[config.mk]
export PLATFORM = ihp-sg13g2
export DESIGN_NAME = divider_arbiter
export DESIGN_NICKNAME = d
export VERILOG_FILES = /design/src/rtl/divider_arbiter.sv
export SDC_FILE = /design/constraint.sdc
export NUM_CORES = 1
export LEC_CHECK = 0
export BUFFER_PORTS_ARGS = -buffer_cell sg13g2_buf_4
export CAP_MARGIN = 20
export CORE_MARGIN = 22
export CORE_UTILIZATION = 35
export DETAILED_ROUTE_END_ITERATION = 6
export GPL_TIMING_DRIVEN = 0
export PLACE_DENSITY_LB_ADDON = 0.25
export SETUP_SLACK_MARGIN = 0.5
export SLEW_MARGIN = 10
export SYNTH_ARGS = -nofsm -noshare
export SYNTH_HDL_FRONTEND = slang
export SYNTH_SLANG_ARGS = --single-unit
[constraint.sdc]
create_clock -name clk -period 3.3 [get_ports clk]
set_input_delay 0.165 -clock clk [delete_from_list [all_inputs] [get_ports clk]]
set_output_delay 0.165 -clock clk [all_outputs]
set_load 0.05 [all_outputs]
[src/rtl/divider_arbiter.sv]
// Round-robin arbiter/sequencer sharing one multi-cycle divider among NUM_REQ clients.
// Optional macro DIV_ZERO_BYPASS_EN answers zero-divisor requests without running the divider.
module divider_arbiter #(
  parameter int NUM_REQ        = 4,
  parameter int WIDTH          = 32,
  parameter int TIMEOUT_CYCLES = 64
) (
  input  logic                       clk,
  input  logic                       rst_n,
  input  logic [NUM_REQ-1:0]         req_valid,
  output logic [NUM_REQ-1:0]         req_ready,
  input  logic [NUM_REQ*WIDTH-1:0]   req_dividend,
  input  logic [NUM_REQ*WIDTH-1:0]   req_divisor,
  output logic [NUM_REQ-1:0]         rsp_valid,
  input  logic [NUM_REQ-1:0]         rsp_ready,
  output logic [WIDTH-1:0]           rsp_quotient,
  output logic [WIDTH-1:0]           rsp_remainder,
  output logic [1:0]                 rsp_error,
  output logic                       busy,
  output logic [$clog2(NUM_REQ)-1:0] grant_id,
  output logic                       div_start,
  output logic [WIDTH-1:0]           div_dividend,
  output logic [WIDTH-1:0]           div_divisor,
  input  logic                       div_done,
  input  logic [WIDTH-1:0]           div_quotient,
  input  logic [WIDTH-1:0]           div_remainder
);

  // state  | meaning
  // IDLE   | arbitrate, accept one operand pair
  // LAUNCH | one-cycle div_start pulse, clear timeout counter
  // WAIT   | wait for div_done or timeout
  // RESP   | present result to granted requester until rsp_ready

  localparam int GW = $clog2(NUM_REQ);
  localparam int CW = $clog2(TIMEOUT_CYCLES) + 1;
  localparam logic [CW-1:0] CNT_LAST = CW'(TIMEOUT_CYCLES - 1);

  typedef enum logic [1:0] {IDLE, LAUNCH, WAIT, RESP} state_t;

  state_t               state, state_nxt;
  logic [GW-1:0]        ptr;
  logic [GW-1:0]        sel;
  logic [GW-1:0]        idx_g;
  logic                 any_valid;
  logic [NUM_REQ-1:0]   sel_onehot;
  logic [NUM_REQ-1:0]   grant_onehot;
  logic [WIDTH-1:0]     sel_a;
  logic [WIDTH-1:0]     sel_b;
  logic                 rsp_ack;
  logic [CW-1:0]        cnt;

  // First valid requester at or after the pointer, wrapping.
  always_comb begin
    sel       = '0;
    any_valid = 1'b0;
    idx_g     = '0;
    for (int i = 0; i < NUM_REQ; i++) begin
      idx_g = GW'((int'(ptr) + i) % NUM_REQ);
      if (!any_valid && req_valid[idx_g]) begin
        any_valid = 1'b1;
        sel       = idx_g;
      end
    end
  end

  always_comb begin
    sel_onehot   = '0;
    grant_onehot = '0;
    sel_a        = '0;
    sel_b        = '0;
    for (int i = 0; i < NUM_REQ; i++) begin
      if (GW'(i) == sel) begin
        sel_onehot[i] = 1'b1;
        sel_a         = req_dividend[i*WIDTH +: WIDTH];
        sel_b         = req_divisor[i*WIDTH +: WIDTH];
      end
      if (GW'(i) == grant_id) grant_onehot[i] = 1'b1;
    end
  end

  assign rsp_ack = |(rsp_ready & grant_onehot);

  always_ff @(posedge clk or negedge rst_n) begin
    if (!rst_n) state <= IDLE;
    else        state <= state_nxt;
  end

  always_comb begin
    state_nxt = state;
    req_ready = '0;
    rsp_valid = '0;
    div_start = 1'b0;
    busy      = (state != IDLE);
    case (state)
      IDLE: begin
        // Gated by rst_n so req_ready reads 0 while reset is held.
        if (any_valid && rst_n) begin
          req_ready = sel_onehot;
`ifdef DIV_ZERO_BYPASS_EN
          state_nxt = (sel_b == '0) ? RESP : LAUNCH;
`else
          state_nxt = LAUNCH;
`endif
        end
      end
      LAUNCH: begin
        div_start = 1'b1;
        state_nxt = WAIT;
      end
      WAIT: begin
        if (div_done || (cnt == CNT_LAST)) state_nxt = RESP;
      end
      RESP: begin
        rsp_valid = grant_onehot;
        if (rsp_ack) state_nxt = IDLE;
      end
      default: state_nxt = IDLE;
    endcase
  end

  always_ff @(posedge clk or negedge rst_n) begin
    if (!rst_n) begin
      ptr           <= '0;
      grant_id      <= '0;
      div_dividend  <= '0;
      div_divisor   <= '0;
      rsp_quotient  <= '0;
      rsp_remainder <= '0;
      rsp_error     <= '0;
      cnt           <= '0;
    end else begin
      case (state)
        IDLE: begin
          if (any_valid) begin
            div_dividend <= sel_a;
            div_divisor  <= sel_b;
            grant_id     <= sel;
            rsp_error    <= 2'b00;
`ifdef DIV_ZERO_BYPASS_EN
            if (sel_b == '0) begin
              rsp_quotient  <= '1;
              rsp_remainder <= sel_a;
              rsp_error     <= 2'b01;
            end
`endif
          end
        end
        LAUNCH: cnt <= '0;
        WAIT: begin
          cnt <= cnt + CW'(1);
          // done wins over a timeout landing in the same cycle
          if (div_done) begin
            rsp_quotient  <= div_quotient;
            rsp_remainder <= div_remainder;
            rsp_error     <= {1'b0, (div_divisor == '0)};
          end else if (cnt == CNT_LAST) begin
            rsp_quotient  <= '0;
            rsp_remainder <= '0;
            rsp_error     <= 2'b10;
          end
        end
        RESP: begin
          if (rsp_ack) ptr <= (grant_id == GW'(NUM_REQ - 1)) ? '0 : grant_id + GW'(1);
        end
        default: ;
      endcase
    end
  end

endmodule
==> Yosys cells after proc, flatten, opt, wreduce, memory -nomap -nowiden <==
Cells that the tools add are included.
{ "word_totals": {"reg_bits": 143, "in_bits": 331, "out_inout_bits": 142, "elab_cells": 106} }
{ "classes": {"n_addsub": 5, "magnitude_cmp": 4, "eq_ne": 16, "muxes": 49, "bitwise": 1, "n_reduce_logical": 22} }
{ "ops": {"columns": ["op", "count"], "rows": [
  ["32-bit 2-to-1 mux", 11],
  ["32-bit zero test", 1],
  ["2-bit 2-to-1 mux", 11],
  ["1-bit 2-to-1 mux", 17],
  ["7-bit case mux with 2 select lines", 1],
  ["2-bit by 3-bit < comparator with 1-bit output, second input constant", 4],
  ["4-bit 2-to-1 mux", 3],
  ["1-bit binary-select mux with 2-bit select", 4],
  ["2-bit == test, first input constant", 4],
  ["2-bit != test, second input constant", 4],
  ["2-bit case mux with 4 select lines", 1],
  ["2-bit nonzero test", 4],
  ["7-bit by 1-bit adder with 7-bit output, second input constant", 1],
  ["7-bit by 6-bit == test with 1-bit output, second input constant", 1],
  ["2-bit == test, second input constant", 3],
  ["2-bit zero test", 3],
  ["2-bit AND reduction", 3],
  ["3-bit AND reduction", 2],
  ["2-bit by 1-bit adder with 2-bit output, second input constant", 2],
  ["2-bit adder, second input constant", 2],
  ["4-bit bitwise AND", 1],
  ["1-bit by 2-bit == test with 1-bit output, first input constant", 2],
  ["1-bit logical AND", 4],
  ["2-bit case mux with 2 select lines", 1],
  ["other kinds (5)", 7]
]} }

==> Depth between registers and ports, before layout <==
Gate-level depths: netlist of the first run.
{ "logic_depth": {"word_depth": 17, "depth_mapped": 9, "ltp_nobuf": 5} }

==> Worst setup path after synthesis of the first run <==
No wires, ideal clock.
{ "synth_timing": {"path_kind": "flip-flop to output port", "startpoint": "register state[0]", "endpoint": "output port req_ready[2]", "t_arrival_ns": 1.286, "t_required_ns": 3.135, "path_slack_ns": 1.849, "stages_incl_launch_ff": 8, "n_path_buf": 3, "cell_sequence": "dfrbpq_1 > buf_1 > nor2_1 > and2_1 > buf_2 > buf_2 > nand2_1 > nor3_1"} }
{ "synth_between": {"elab_chain_cells": 2} }
{ "synth_lines": {"columns": ["element", "line_no", "rtl"], "rows": [
  ["start, declared", "41", "state_t state, state_nxt;"],
  ["start signal, assigned", "86", "else state <= state_nxt;"],
  ["2-bit zero test", "95", "case (state)"],
  ["4-bit 2-to-1 mux", "95", null],
  ["end, declared", "11", "output logic [NUM_REQ-1:0] req_ready,"]
]} }
Every way passes these cells.

==> Worst setup path after layout of the first run <==
{ "layout_timing": {"startpoint": "register ptr[0]", "endpoint": "output port req_ready[0]"} }
{ "layout_between": {"elab_chain_cells": 16, "word_cells_on_any_way": 30, "cone_classes": "3 x add/sub; 19 x mux; 8 x reduce/logical"} }
{ "layout_lines": {"columns": ["element", "line_no", "rtl"], "rows": [
  ["start, declared", "42", "logic [GW-1:0] ptr;"],
  ["start signal, assigned", "164", "if (rsp_ack) ptr <= (grant_id == GW'(NUM_REQ - 1)) ? '0 : grant_id + GW'(1);"],
  ["parallel branches: the longest is 14 deep, another holds 2-bit by 1-bit adder with 2-bit output", null, null],
  ["4-bit 2-to-1 mux (*)", "98", "if (any_valid && rst_n) begin"],
  ["4-bit 2-to-1 mux (*)", "95", null]
]} }
Every way passes the cells marked *. The select of a mux whose other input is x is not followed.

==> out/results.txt, run 1 <==
xor/xnor share of the synthesized area: 0.174%
Die W: 263 µm
# H-tree levels: 5
clk sinks: 143
DR vias/cell: 6.23
top post-synthesis cells by area: dfrbpq_1 (42%), a22oi_1 (6.6%), a21oi_1 (5.3%)
Worst-path clk slew: 0.03 ns
YS warnings: 1
sequential area share after synthesis: 41.9%
CP delay by family, top: buffers and inverters
commonest non-fill, non-tap cell in the layout: buf_4
PortBufs: 468
Seq pwr share: 33.4%
P_sw: 4.25 mW
failing checks: max-fanout violations
min Tclk post-route: 2.42 ns
Routed WL: 70,300 µm
max_slew headroom: 85.8%
Worst Path Buf+Inv: 8
Yosys cell types: 29
Leakage: 1500 nW
synthesis-stage register bit count: 143
register area: 0.00701 mm²
Comb power frac: 47.3%
Place WS: 1.20 ns
Placed Instances: 1,760
mux share of post-synthesis cell area: 3.93%
main combinational cell family by area after synthesis: compound AO/OA/AOI/OAI gates
netlist area before placement: 0.0167 mm²
Layout Nets: 2,207
first-pass iteration count of the detailed router: 5
drt wl/cell: 37.2 µm
Switching Fraction: 38.0%
Die Y: 263 µm
maximum clock path buffer count: 3
Fmax: 413 MHz
Final ANT Viol Nets: 0
arrival time worst endpoint: 2.26 ns
RSZ-0062 raised after global routing: false
Iteration-0 DRC Markers: 996
Clk pwr share: 19.3%
post-synthesis net count: 1,495
critical path type: flip-flop to output pin
Final Cell Area: 0.0271 mm²
FILL cells: 2,516
share of cells above drive strength 1: 30.1%
Yosys top cell area share: 41.9%
skew final: 0.0110 ns
first-pass GRT wire length: 100,000 µm
cell-internal power: 6.93 mW
fin cells: 1,889
GR Overflow Total: 0
MaxCap Viol Count: 0
CP dominant cell by count: buf_1
vias in the first global route: 11,900
Final GP Congestion: 0.632
syn avg cell area: 14.4 µm²
placed inst area: 0.0245 mm²
Worst-Skew Late Latency: 0.37 ns
Critical Path RT: 3.13 ns
Power Density: 413 mW/mm²
P&R area growth vs syn: 61.9%
crit path launch type: flip-flop
TritonCTS clock tree: built
simple-gate share of the synthesized area: 20.6%
Hold WC Path Type: input port to flip-flop
die area: 0.0690 mm²
WHS Path Cells: 3
setup_tns: 0 ns
commonest cells after routing, fill and taps aside: buf_4 (478), buf_1 (202), inv_1 (163), dfrbpq_1 (143), a22oi_1 (102)
Post-CTS Setup Bufs: 0
core footprint: 0.0471 mm²
Post-DP HPWL: 57,000 µm
setup violators final: 0
compound-gate portion of the synthesized area: 21.8%
worst r2r path cells: 11
Initial Util: 35.6%
Slew @ Worst Pin: 0.357 ns
worst vdd ir: 11,500 µV
critical path peak fanout: 8
Final Hold Viols: 0
# DRC: 0
cell taking the most area after synthesis: dfrbpq_1
top_reg_cell synth: dfrbpq_1
post-synthesis cell count: 1,164
flop-to-flop setup slack: 1.19 ns
vias: 11,800
max incr delay on CP: 0.22 ns
fin crit share: 73.4%
row cnt: 57
overall power: 11.2 mW
outcome: finished, violations left
GRT Total Usage: 13.1%
tapcells inserted: 0
largest net degree at the start of global routing: 17
max-fanout violation count: 1
CP Capture Type: output pin
Crit-path slowest cell: buf_1
initial antenna violation count: 0
Final WS setup: 0.878 ns
CP Depth: 12
number of buffers created by CTS: 49
n_diodes: 0
multi-input combinational cell area: 0.00779 mm²
CTS Root Cell: buf_8
max-slew violations: 0
io pins: 473
crit-path cells: buf_8 > buf_1 > nand2b_1 > nor2_1 > buf_2 > buf_1 > nand3b_1 > buf_2 > buf_4 > buf_1 > nor2b_1 > buf_4
-- timing repair --
item / CTS / global route
hold buffers: 64 / 0
hold endpoints to repair: 64 / 0
gates resized for setup: 0 / 0
-- flip-flops by register name, indices dropped and copies added (netlist names) --
register       flops
div_divisor       32
rsp_quotient      32
ptr                2
grant_id           2
state              2
cnt                7
rsp_remainder     32
rsp_error          2
div_dividend      32
-- synth_stat cells (all sizes together), types with 2 or more instances --
cell    count
nor3        5
nand2b      4
a22oi     102
a221oi     36
a21o       30
buf       122
xor2        2
o21ai      84
nand3      77
mux2       34
and2        4
a21oi      97
nor2b      44
nand2      48
nor4       42
and4        2
dfrbpq    143
nand3b     68
nor2       69
inv       148
-- final timing paths --
path	start	to
min in group asynchronous	rst_n	state[0]
max	ptr[0]	req_ready[0]
max reg2reg	ptr[0]	div_divisor[13]
max in group asynchronous	rst_n	cnt[4]
min reg2reg	rsp_error[0]	rsp_error[0]
min	div_quotient[16]	rsp_quotient[16]
-- worst reg2reg max path, stage delays in order (launching register included) --
cell	delay (ns)
dfrbpq_1	0.19
buf_8	0.08
buf_1	0.15
nand2b_1	0.14
nor2_1	0.05
buf_2	0.09
buf_1	0.18
nor3_2	0.35
buf_8	0.17
buf_1	0.24
mux2_1	0.25
a21o_1	0.12
-- layer usage --
layer	share of wire [%]	wire length [µm]	GRT usage, %	vias up
Metal5	0.31	220	0.0599	-
Metal4	5.1	3560	0.742	12
Metal2	49	34200	31.7	5595
Metal3	46	32400	21.2	492
Metal1	-	-	-	5666
-- through the flow --
step | hold WS (ns) | util, %
after floorplan | 0.247 | -
after global placement | 0.283 | 50.0
after detailed placement | 0.287 | 52.0
after CTS | 0.00526 | 57.6
after global routing | 0.000150 | 57.6
final | 0.0162 | 57.6
-- cells by family (layout without fill, tap and decap cells) --
logic type | count (synthesis) | after routing
DFF | 143 | 143
and+or+nand+nor | 365 | 365
xor gates and xnor gates | 2 | 2
muxes | 35 | 35
AOI/OAI and AO/OA | 349 | 349
buffers and inverters | 270 | 995
-- power groups by stage --
stage | combinational, mW | sequential, mW | clock [mW]
3_3_place_gp | 4.89 | 3.72 | 0
2_1_floorplan | 1.92 | 4.81 | 0
6_report | 5.28 | 3.74 | 2.16
3_5_place_dp | 5.16 | 3.74 | 0
5_1_grt | 5.63 | 3.79 | 2.25
4_1_cts | 5.23 | 3.72 | 2.16
-- area by class of cell --
cell class / instances / share of cell area, %
clock inverters: 15 / 0.301
inverters: 148 / 2.97
multi-input cells: 751 / 28.8
flip-flops and latches: 143 / 25.9
plain buffers: 122 / 4.17
repair buffers: 661 / 32.4
clock buffers: 49 / 5.55
Power figures use the tool's default switching activity.
==> run 2, diff against run 1 <==
Clock period 3.3 ns to 2.45 ns, I/O delays scaled along.
==> run 2 against run 1 <==
Against the previous run: critical endpoint is now div_dividend[3]; clock skew barely moved; the run still ends with max-fanout violations unresolved; combinational power rose by 39%; via count is 0.70% higher; largest cell class unchanged; critical path depth grew 1; clock-buffer cell count did not move; die area unchanged.
==> out/results.txt, run 2 (synthesized netlist as in run 1, its figures left out) <==
first-pass GRT wire length: 101,000 µm (was 100,000 µm)
Worst-Skew Late Latency: 0.37 ns (about the same)
failing checks: max-fanout violations (unchanged)
clk sinks: 143 (unchanged)
maximum clock path buffer count: 3 (unchanged)
min Tclk post-route: 1.85 ns
routed wl Metal4: 3730 µm (was 3560 µm)
Die W: 263 µm (unchanged)
skew final: 0.0113 ns (was 0.0110 ns)
Final ANT Viol Nets: 0 (unchanged)
tapcells inserted: 0 (unchanged)
Hold WC Path Type: input port to flip-flop (unchanged)
fin crit share: 75.5%
Metal2 WL: 34,500 µm (was 34,200 µm)
vias in the first global route: 12,000 (was 11,900)
Final WS setup: 0.600 ns (was 0.878 ns)
TritonCTS clock tree: built (unchanged)
final core utilization: 59.5% (was 57.6%)
max-fanout violation count: 1 (unchanged)
Leakage: 1470 nW (was 1500 nW)
top sig layer: Metal5 (unchanged)
initial antenna violation count: 0 (unchanged)
n_diodes: 0 (unchanged)
Final Hold Viols: 0 (unchanged)
# H-tree levels: 5 (unchanged)
RSZ-0062 raised after global routing: false (unchanged)
share of cells above drive strength 1: 30.7% (was 30.1%)
setup violators final: 0 (unchanged)
Routed WL: 70,900 µm (was 70,300 µm)
drt wl/cell: 36.7 µm (was 37.2 µm)
io pins: 473 (unchanged)
Power Density: 546 mW/mm² (was 413 mW/mm²)
CP Capture Type: flip-flop (was output pin)
vias: 11,800 (about the same)
first-pass iteration count of the detailed router: 5 (unchanged)
P&R area growth vs syn: 67.3% (was 61.9%)
commonest cells after routing, fill and taps aside: buf_4 (480), buf_1 (190), inv_1 (163), dfrbpq_1 (142) (was buf_4 (478), buf_1 (202), inv_1 (163), dfrbpq_1 (143), a22oi_1 (102))
Critical Path RT: 2.70 ns (was 3.13 ns)
max-slew violations: 0 (unchanged)
Layout Nets: 2,253 (was 2,207)
crit path launch type: flip-flop (unchanged)
Post-DP HPWL: 57,000 µm (unchanged)
worst vdd ir: 12,200 µV (was 11,500 µV)
Initial Util: 35.6% (unchanged)
setup_tns: 0 ns (unchanged)
core footprint: 0.0471 mm² (unchanged)
Slew @ Worst Pin: 0.348 ns (was 0.357 ns)
Place WS: 0.358 ns (was 1.20 ns)
Worst-path clk slew: 0.03 ns (about the same)
GRT Total Usage: 13.2% (was 13.1%)
Iteration-0 DRC Markers: 957 (was 996)
Final GP Congestion: 0.632 (unchanged)
critical path type: flip-flop to flip-flop (was flip-flop to output pin)
die area: 0.0690 mm² (unchanged)
arrival time worst endpoint: 2.10 ns (was 2.26 ns)
row cnt: 57 (unchanged)
CTS Root Cell: buf_8 (unchanged)
critical path peak fanout: 8 (unchanged)
number of buffers created by CTS: 49 (unchanged)
commonest non-fill, non-tap cell in the layout: buf_4 (unchanged)
overall power: 15.3 mW (was 11.2 mW)
GR Overflow Total: 0 (unchanged)
MaxCap Viol Count: 0 (unchanged)
Metal3 WL: 32,600 µm (was 32,400 µm)
Fmax: 541 MHz
largest net degree at the start of global routing: 17 (unchanged)
max_slew headroom: 86.1% (was 85.8%)
PortBufs: 468 (unchanged)
outcome: finished, violations left (unchanged)
# DRC: 0 (unchanged)
DR vias/cell: 6.12 (was 6.23)
Die Y: 263 µm (unchanged)
==> run 2: cell count changes in the layout (fill, tap and decap cells not counted), moves of 2 or more <==
cell,change
nor2b_1,-2
nor2b_2,+2
buf_8,+10
dlygate4sd3_1,+38
buf_2,+8
buf_1,-12
buf_4,+2
==> run 2: cell type report <==
cell class,count,area (µm²)
Multi-Input combinational cell,751,7810
Buffer,122,1160
Clock inverter,15,81.6
Sequential cell,143,7010
Inverter,148,806
Timing Repair Buffer,707,9620
Clock buffer,49,1500
Fill cell,2455,19100
==> run 2: worst max-delay path, cell delays in order, from the launching register on <==
cell and delay (ns):
dfrbpq_2 0.20, buf_8 0.08, buf_2 0.11, mux2_2 0.17, buf_8 0.08, nor2_2 0.03, buf_8 0.09, nor3_2 0.11
buf_8 0.11, buf_1 0.11, buf_8 0.10, buf_1 0.21, mux2_1 0.22, a21o_1 0.11
==> run 2: per-layer routing <==
| metal | vias up | track usage (%) |
|---|---|---|
| Metal5 | - | 0 |
| Metal2 | 5645 | 31.7 |
| Metal1 | 5758 | - |
| Metal4 | 8 | 0.937 |
| Metal3 | 436 | 21.4 |
==> run 2: worst paths after layout <==
kind                                     to  slack (ns)            start  cells after the start
setup / recovery            div_dividend[3]        0.60           ptr[1]                     13
max in group asynchronous  rsp_quotient[13]        1.26            rst_n                      6
hold / removal              div_dividend[1]        0.01  req_dividend[1]                      3
min in group asynchronous          state[0]        0.36            rst_n                      3
hold reg to reg             div_dividend[5]        0.30  div_dividend[5]                      2
setup reg to reg            div_dividend[3]        0.60           ptr[1]                     13
==> run 2: what timing repair did <==
action,4_1_cts,5_1_grt
hold endpoints to repair,86,5
setup buffers,4,4
endpoints found under the setup margin,54,43
pin swaps,1,3
gates resized for setup,21,23
hold buffers,94,8
==> run 2: per-stage QoR <==
| step | area, µm² | std cells | hold slack [ns] |
|---|---|---|---|
| CTS | 27700 | 1922 | 0.0000611 |
| floorplan | 16700 | 1164 | 0.204 |
| global route | 28000 | 1935 | 0.00644 |
| global placement | 23500 | 1632 | 0.283 |
| finish | 28000 | 1935 | 0.0118 |
| detailed placement | 24500 | 1760 | 0.287 |
==> run 2: report_power, final <==
part | total (mW) | internal (mW) | switching, mW
logic | 7.32 | 2.96 | 4.36
clock network | 2.91 | 1.96 | 0.952
registers | 5.04 | 4.59 | 0.456
==> run 3, diff against run 2 <==
Settings changed: ABC_AREA from default to 1.
Clock period 2.45 ns to 1.7 ns, I/O delays scaled along.
==> run 3 against run 2 <==
Against the previous run: the run ends with max-fanout violations, negative setup slack unresolved; clock-buffer cell count unchanged; utilization increased by 8.0 points; critical path type is now flip-flop to output pin; first-iteration DRC count down 27%; clock skew increased by 0.0027 ns; area after synthesis decreased by 4.7%; highest routed layer unchanged.
==> out/results.txt, run 3 <==
vias in the first global route: 11,600 (was 12,000)
most frequent cells after synthesis: nand3_1 (264), nor2b_1 (149), dfrbpq_1 (143), inv_1 (109), nand2_1 (103) (was inv_1 (148), dfrbpq_1 (143), a22oi_1 (102), a21oi_1 (97), o21ai_1 (84))
Slew @ Worst Pin: 0.317 ns (was 0.348 ns)
sequential area share after synthesis: 43.9% (was 41.9%)
top post-synthesis cells by area: dfrbpq_1 (44%), nand3_1 (15%), nor2b_1 (8.5%) (was dfrbpq_1 (42%), a22oi_1 (6.6%), a21oi_1 (5.3%))
max_slew headroom: 87.3% (was 86.1%)
most frequent cell after synthesis: nand3_1 (was inv_1)
syn avg cell area: 13.8 µm² (was 14.4 µm²)
Final WS setup: -0.273 ns (was 0.600 ns)
Metal2 Use GR: 32.6% (was 31.7%)
tapcells inserted: 0 (unchanged)
synthesis-stage register bit count: 143 (unchanged)
share of cells above drive strength 1: 42.1% (was 30.7%)
Yosys cell types: 27 (was 29)
Final Cell Area: 0.0304 mm² (was 0.0280 mm²)
MaxCap Viol Count: 0 (unchanged)
Final GP Congestion: 0.635 (was 0.632)
grt Metal3 use: 21.7% (was 21.4%)
# H-tree levels: 5 (unchanged)
Iteration-0 DRC Markers: 701 (was 957)
number of buffers created by CTS: 49 (unchanged)
Fmax: 507 MHz
outcome: finished, violations left (unchanged)
skew final: 0.0140 ns (was 0.0113 ns)
Final ANT Viol Nets: 0 (unchanged)
TritonCTS clock tree: built (unchanged)
CP Capture Type: output pin (was flip-flop)
RSZ-0062 raised after global routing: true (was false)
register area: 0.00701 mm² (about the same)
Yosys top cell area share: 43.9% (was 41.9%)
critical path type: flip-flop to output pin (was flip-flop to flip-flop)
max-slew violations: 0 (unchanged)
YS warnings: 1 (unchanged)
cell taking the most area after synthesis: dfrbpq_1 (unchanged)
max-fanout violation count: 1 (unchanged)
top_reg_cell synth: dfrbpq_1 (unchanged)
first-pass GRT wire length: 96,000 µm (was 101,000 µm)
Metal4 Track Usage GR: 0.431% (was 0.937%)
crit path launch type: flip-flop (unchanged)
setup violators final: 68 (was 0)
Layout Nets: 2,281 (was 2,253)
Post-DP HPWL: 53,100 µm (was 57,000 µm)
Die Y: 257 µm (was 263 µm)
PortBufs: 471 (was 468)
die area: 0.0663 mm² (was 0.0690 mm²)
Critical Path RT: 1.62 ns (was 2.70 ns)
arrival time worst endpoint: 1.89 ns (was 2.10 ns)
GR Overflow Total: 0 (unchanged)
Initial Util: 35.4% (was 35.6%)
n_diodes: 0 (unchanged)
post-synthesis cell count: 1,153 (was 1,164)
netlist area before placement: 0.0160 mm² (was 0.0167 mm²)
Routed WL: 69,400 µm (was 70,900 µm)
critical path peak fanout: 8 (unchanged)
row cnt: 56 (was 57)
io pins: 473 (unchanged)
Top Usage Layer GRT: Metal2 (unchanged)
min Tclk post-route: 1.97 ns
vias: 11,200 (was 11,800)
multi-input combinational cell area: 0.00764 mm² (was 0.00781 mm²)
Final Hold Viols: 0 (unchanged)
commonest non-fill, non-tap cell in the layout: buf_4 (unchanged)
Worst-Skew Late Latency: 0.37 ns (about the same)
Die W: 257 µm (was 263 µm)
placed inst area: 0.0237 mm² (was 0.0245 mm²)
DR vias/cell: 5.69 (was 6.12)
FILL cells: 2,044 (was 2,455)
initial antenna violation count: 0 (unchanged)
first-pass iteration count of the detailed router: 4 (was 5)
# DRC: 0 (unchanged)
clk sinks: 143 (unchanged)
failing checks: max-fanout violations, negative setup slack (was max-fanout violations)
maximum clock path buffer count: 3 (unchanged)
commonest cells after routing, fill and taps aside: buf_4 (483), nand3_1 (264), dfrbpq_1 (141), nor2b_1 (134), inv_1 (122) (was buf_4 (480), buf_1 (190), inv_1 (163), dfrbpq_1 (142))
GRT Total Usage: 13.4% (was 13.2%)
drt wl/cell: 35.4 µm (was 36.7 µm)
largest net degree at the start of global routing: 17 (unchanged)
core footprint: 0.0451 mm² (was 0.0471 mm²)
P&R area growth vs syn: 90.8% (was 67.3%)
Worst-path clk slew: 0.03 ns (about the same)
Hold WC Path Type: input port to flip-flop (unchanged)
CTS Root Cell: buf_8 (unchanged)
post-synthesis net count: 1,484 (was 1,495)
fin crit share: 116%
==> run 3: cell types whose count changed in the layout (fill, tap and decap cells not counted), moves of 38 or more <==
cell      change
inv_1        -41
nand3b_1     -68
a21oi_1      -85
a22oi_1     -101
buf_1        -77
nand2_2      +52
nor2b_1      +92
nor4_1       -38
nand3_1     +187
buf_16       +66
nor2b_2      +40
==> run 3: worst paths after layout <==
| path | startpoint | endpoint | slack [ns] | cells after the start |
|---|---|---|---|---|
| worst max-delay path | ptr[0] | req_ready[2] | -0.27 | 16 |
| worst min-delay path | req_dividend[108] | div_dividend[12] | 0.01 | 4 |
| worst max register to register | ptr[0] | div_divisor[12] | -0.25 | 25 |
| worst min register to register | rsp_quotient[21] | rsp_quotient[21] | 0.29 | 2 |
| max in group asynchronous | rst_n | rsp_remainder[20] | 0.74 | 5 |
| min in group asynchronous | rst_n | div_divisor[20] | 0.30 | 3 |
==> run 3: layer usage <==
layer	wire (µm)	vias to the layer above
Metal1	-	5467
Metal2	35100	5320
Metal3	31500	366
Metal4	2700	11
Metal5	158	-
==> run 3: kinds of logic (layout without fill, tap and decap cells) <==
logic type / count (synthesis) / in the layout / synth area share, %
buf+inv: 194 / 1004 / 9.53
compound gates: 105 / 105 / 6.56
xor+xnor: 2 / 2 / 0.182
simple gates: 708 / 708 / 39.7
mux: 1 / 1 / 0.114
flops: 143 / 143 / 43.9
==> run 3: area by class of cell <==
cell class | instances | area share [%]
Clock inverter | 15 | 0.268
Multi-Input combinational cell | 816 | 25.1
Timing Repair Buffer | 746 | 38.8
Buffer | 84 | 5.80
Sequential cell | 143 | 23.0
Inverter | 110 | 2.02
Clock buffer | 49 | 4.94
==> run 3: what timing repair did <==
action | in CTS | in global routing
pin swaps | 83 | 85
hold buffers | 82 | 6
gates resized for setup | 293 | 57
setup buffers | 66 | 17
setup endpoints to repair | 140 | 142
endpoints found under the hold margin | 80 | 6
==> run 3: through the flow <==
stage	TNS, ns	utilization [%]	hold slack [ns]	worst slack [ns]	instances
3_3_place_gp	0	50.9	0.257	0.0238	1624
5_1_grt	-22.04	67.5	-0.000901	-0.417	1963
3_5_place_dp	-50.12	52.6	0.261	-0.942	1728
4_1_cts	-9.40	65.5	0.000420	-0.275	1940
2_1_floorplan	0	-	0.182	0.333	1153
6_report	-13.42	67.5	0.0111	-0.273	1963
==> run 3: critical path, cell delays in order (launching register included) <==
cell and delay [ns]:
dfrbpq_2 0.20, buf_16 0.08, buf_16 0.07, inv_8 0.03
buf_16 0.07, nand2_2 0.04, nand2_2 0.07, nor2_2 0.07
nand4_1 0.16, buf_1 0.11, nand3_1 0.05, buf_4 0.12
nand2_2 0.07, buf_8 0.09, buf_16 0.07, nor3_2 0.10
buf_8 0.12
Power of run 3 is not shown: default switching activity piles up to over one toggle a cycle in this logic, so the estimate is an artifact.
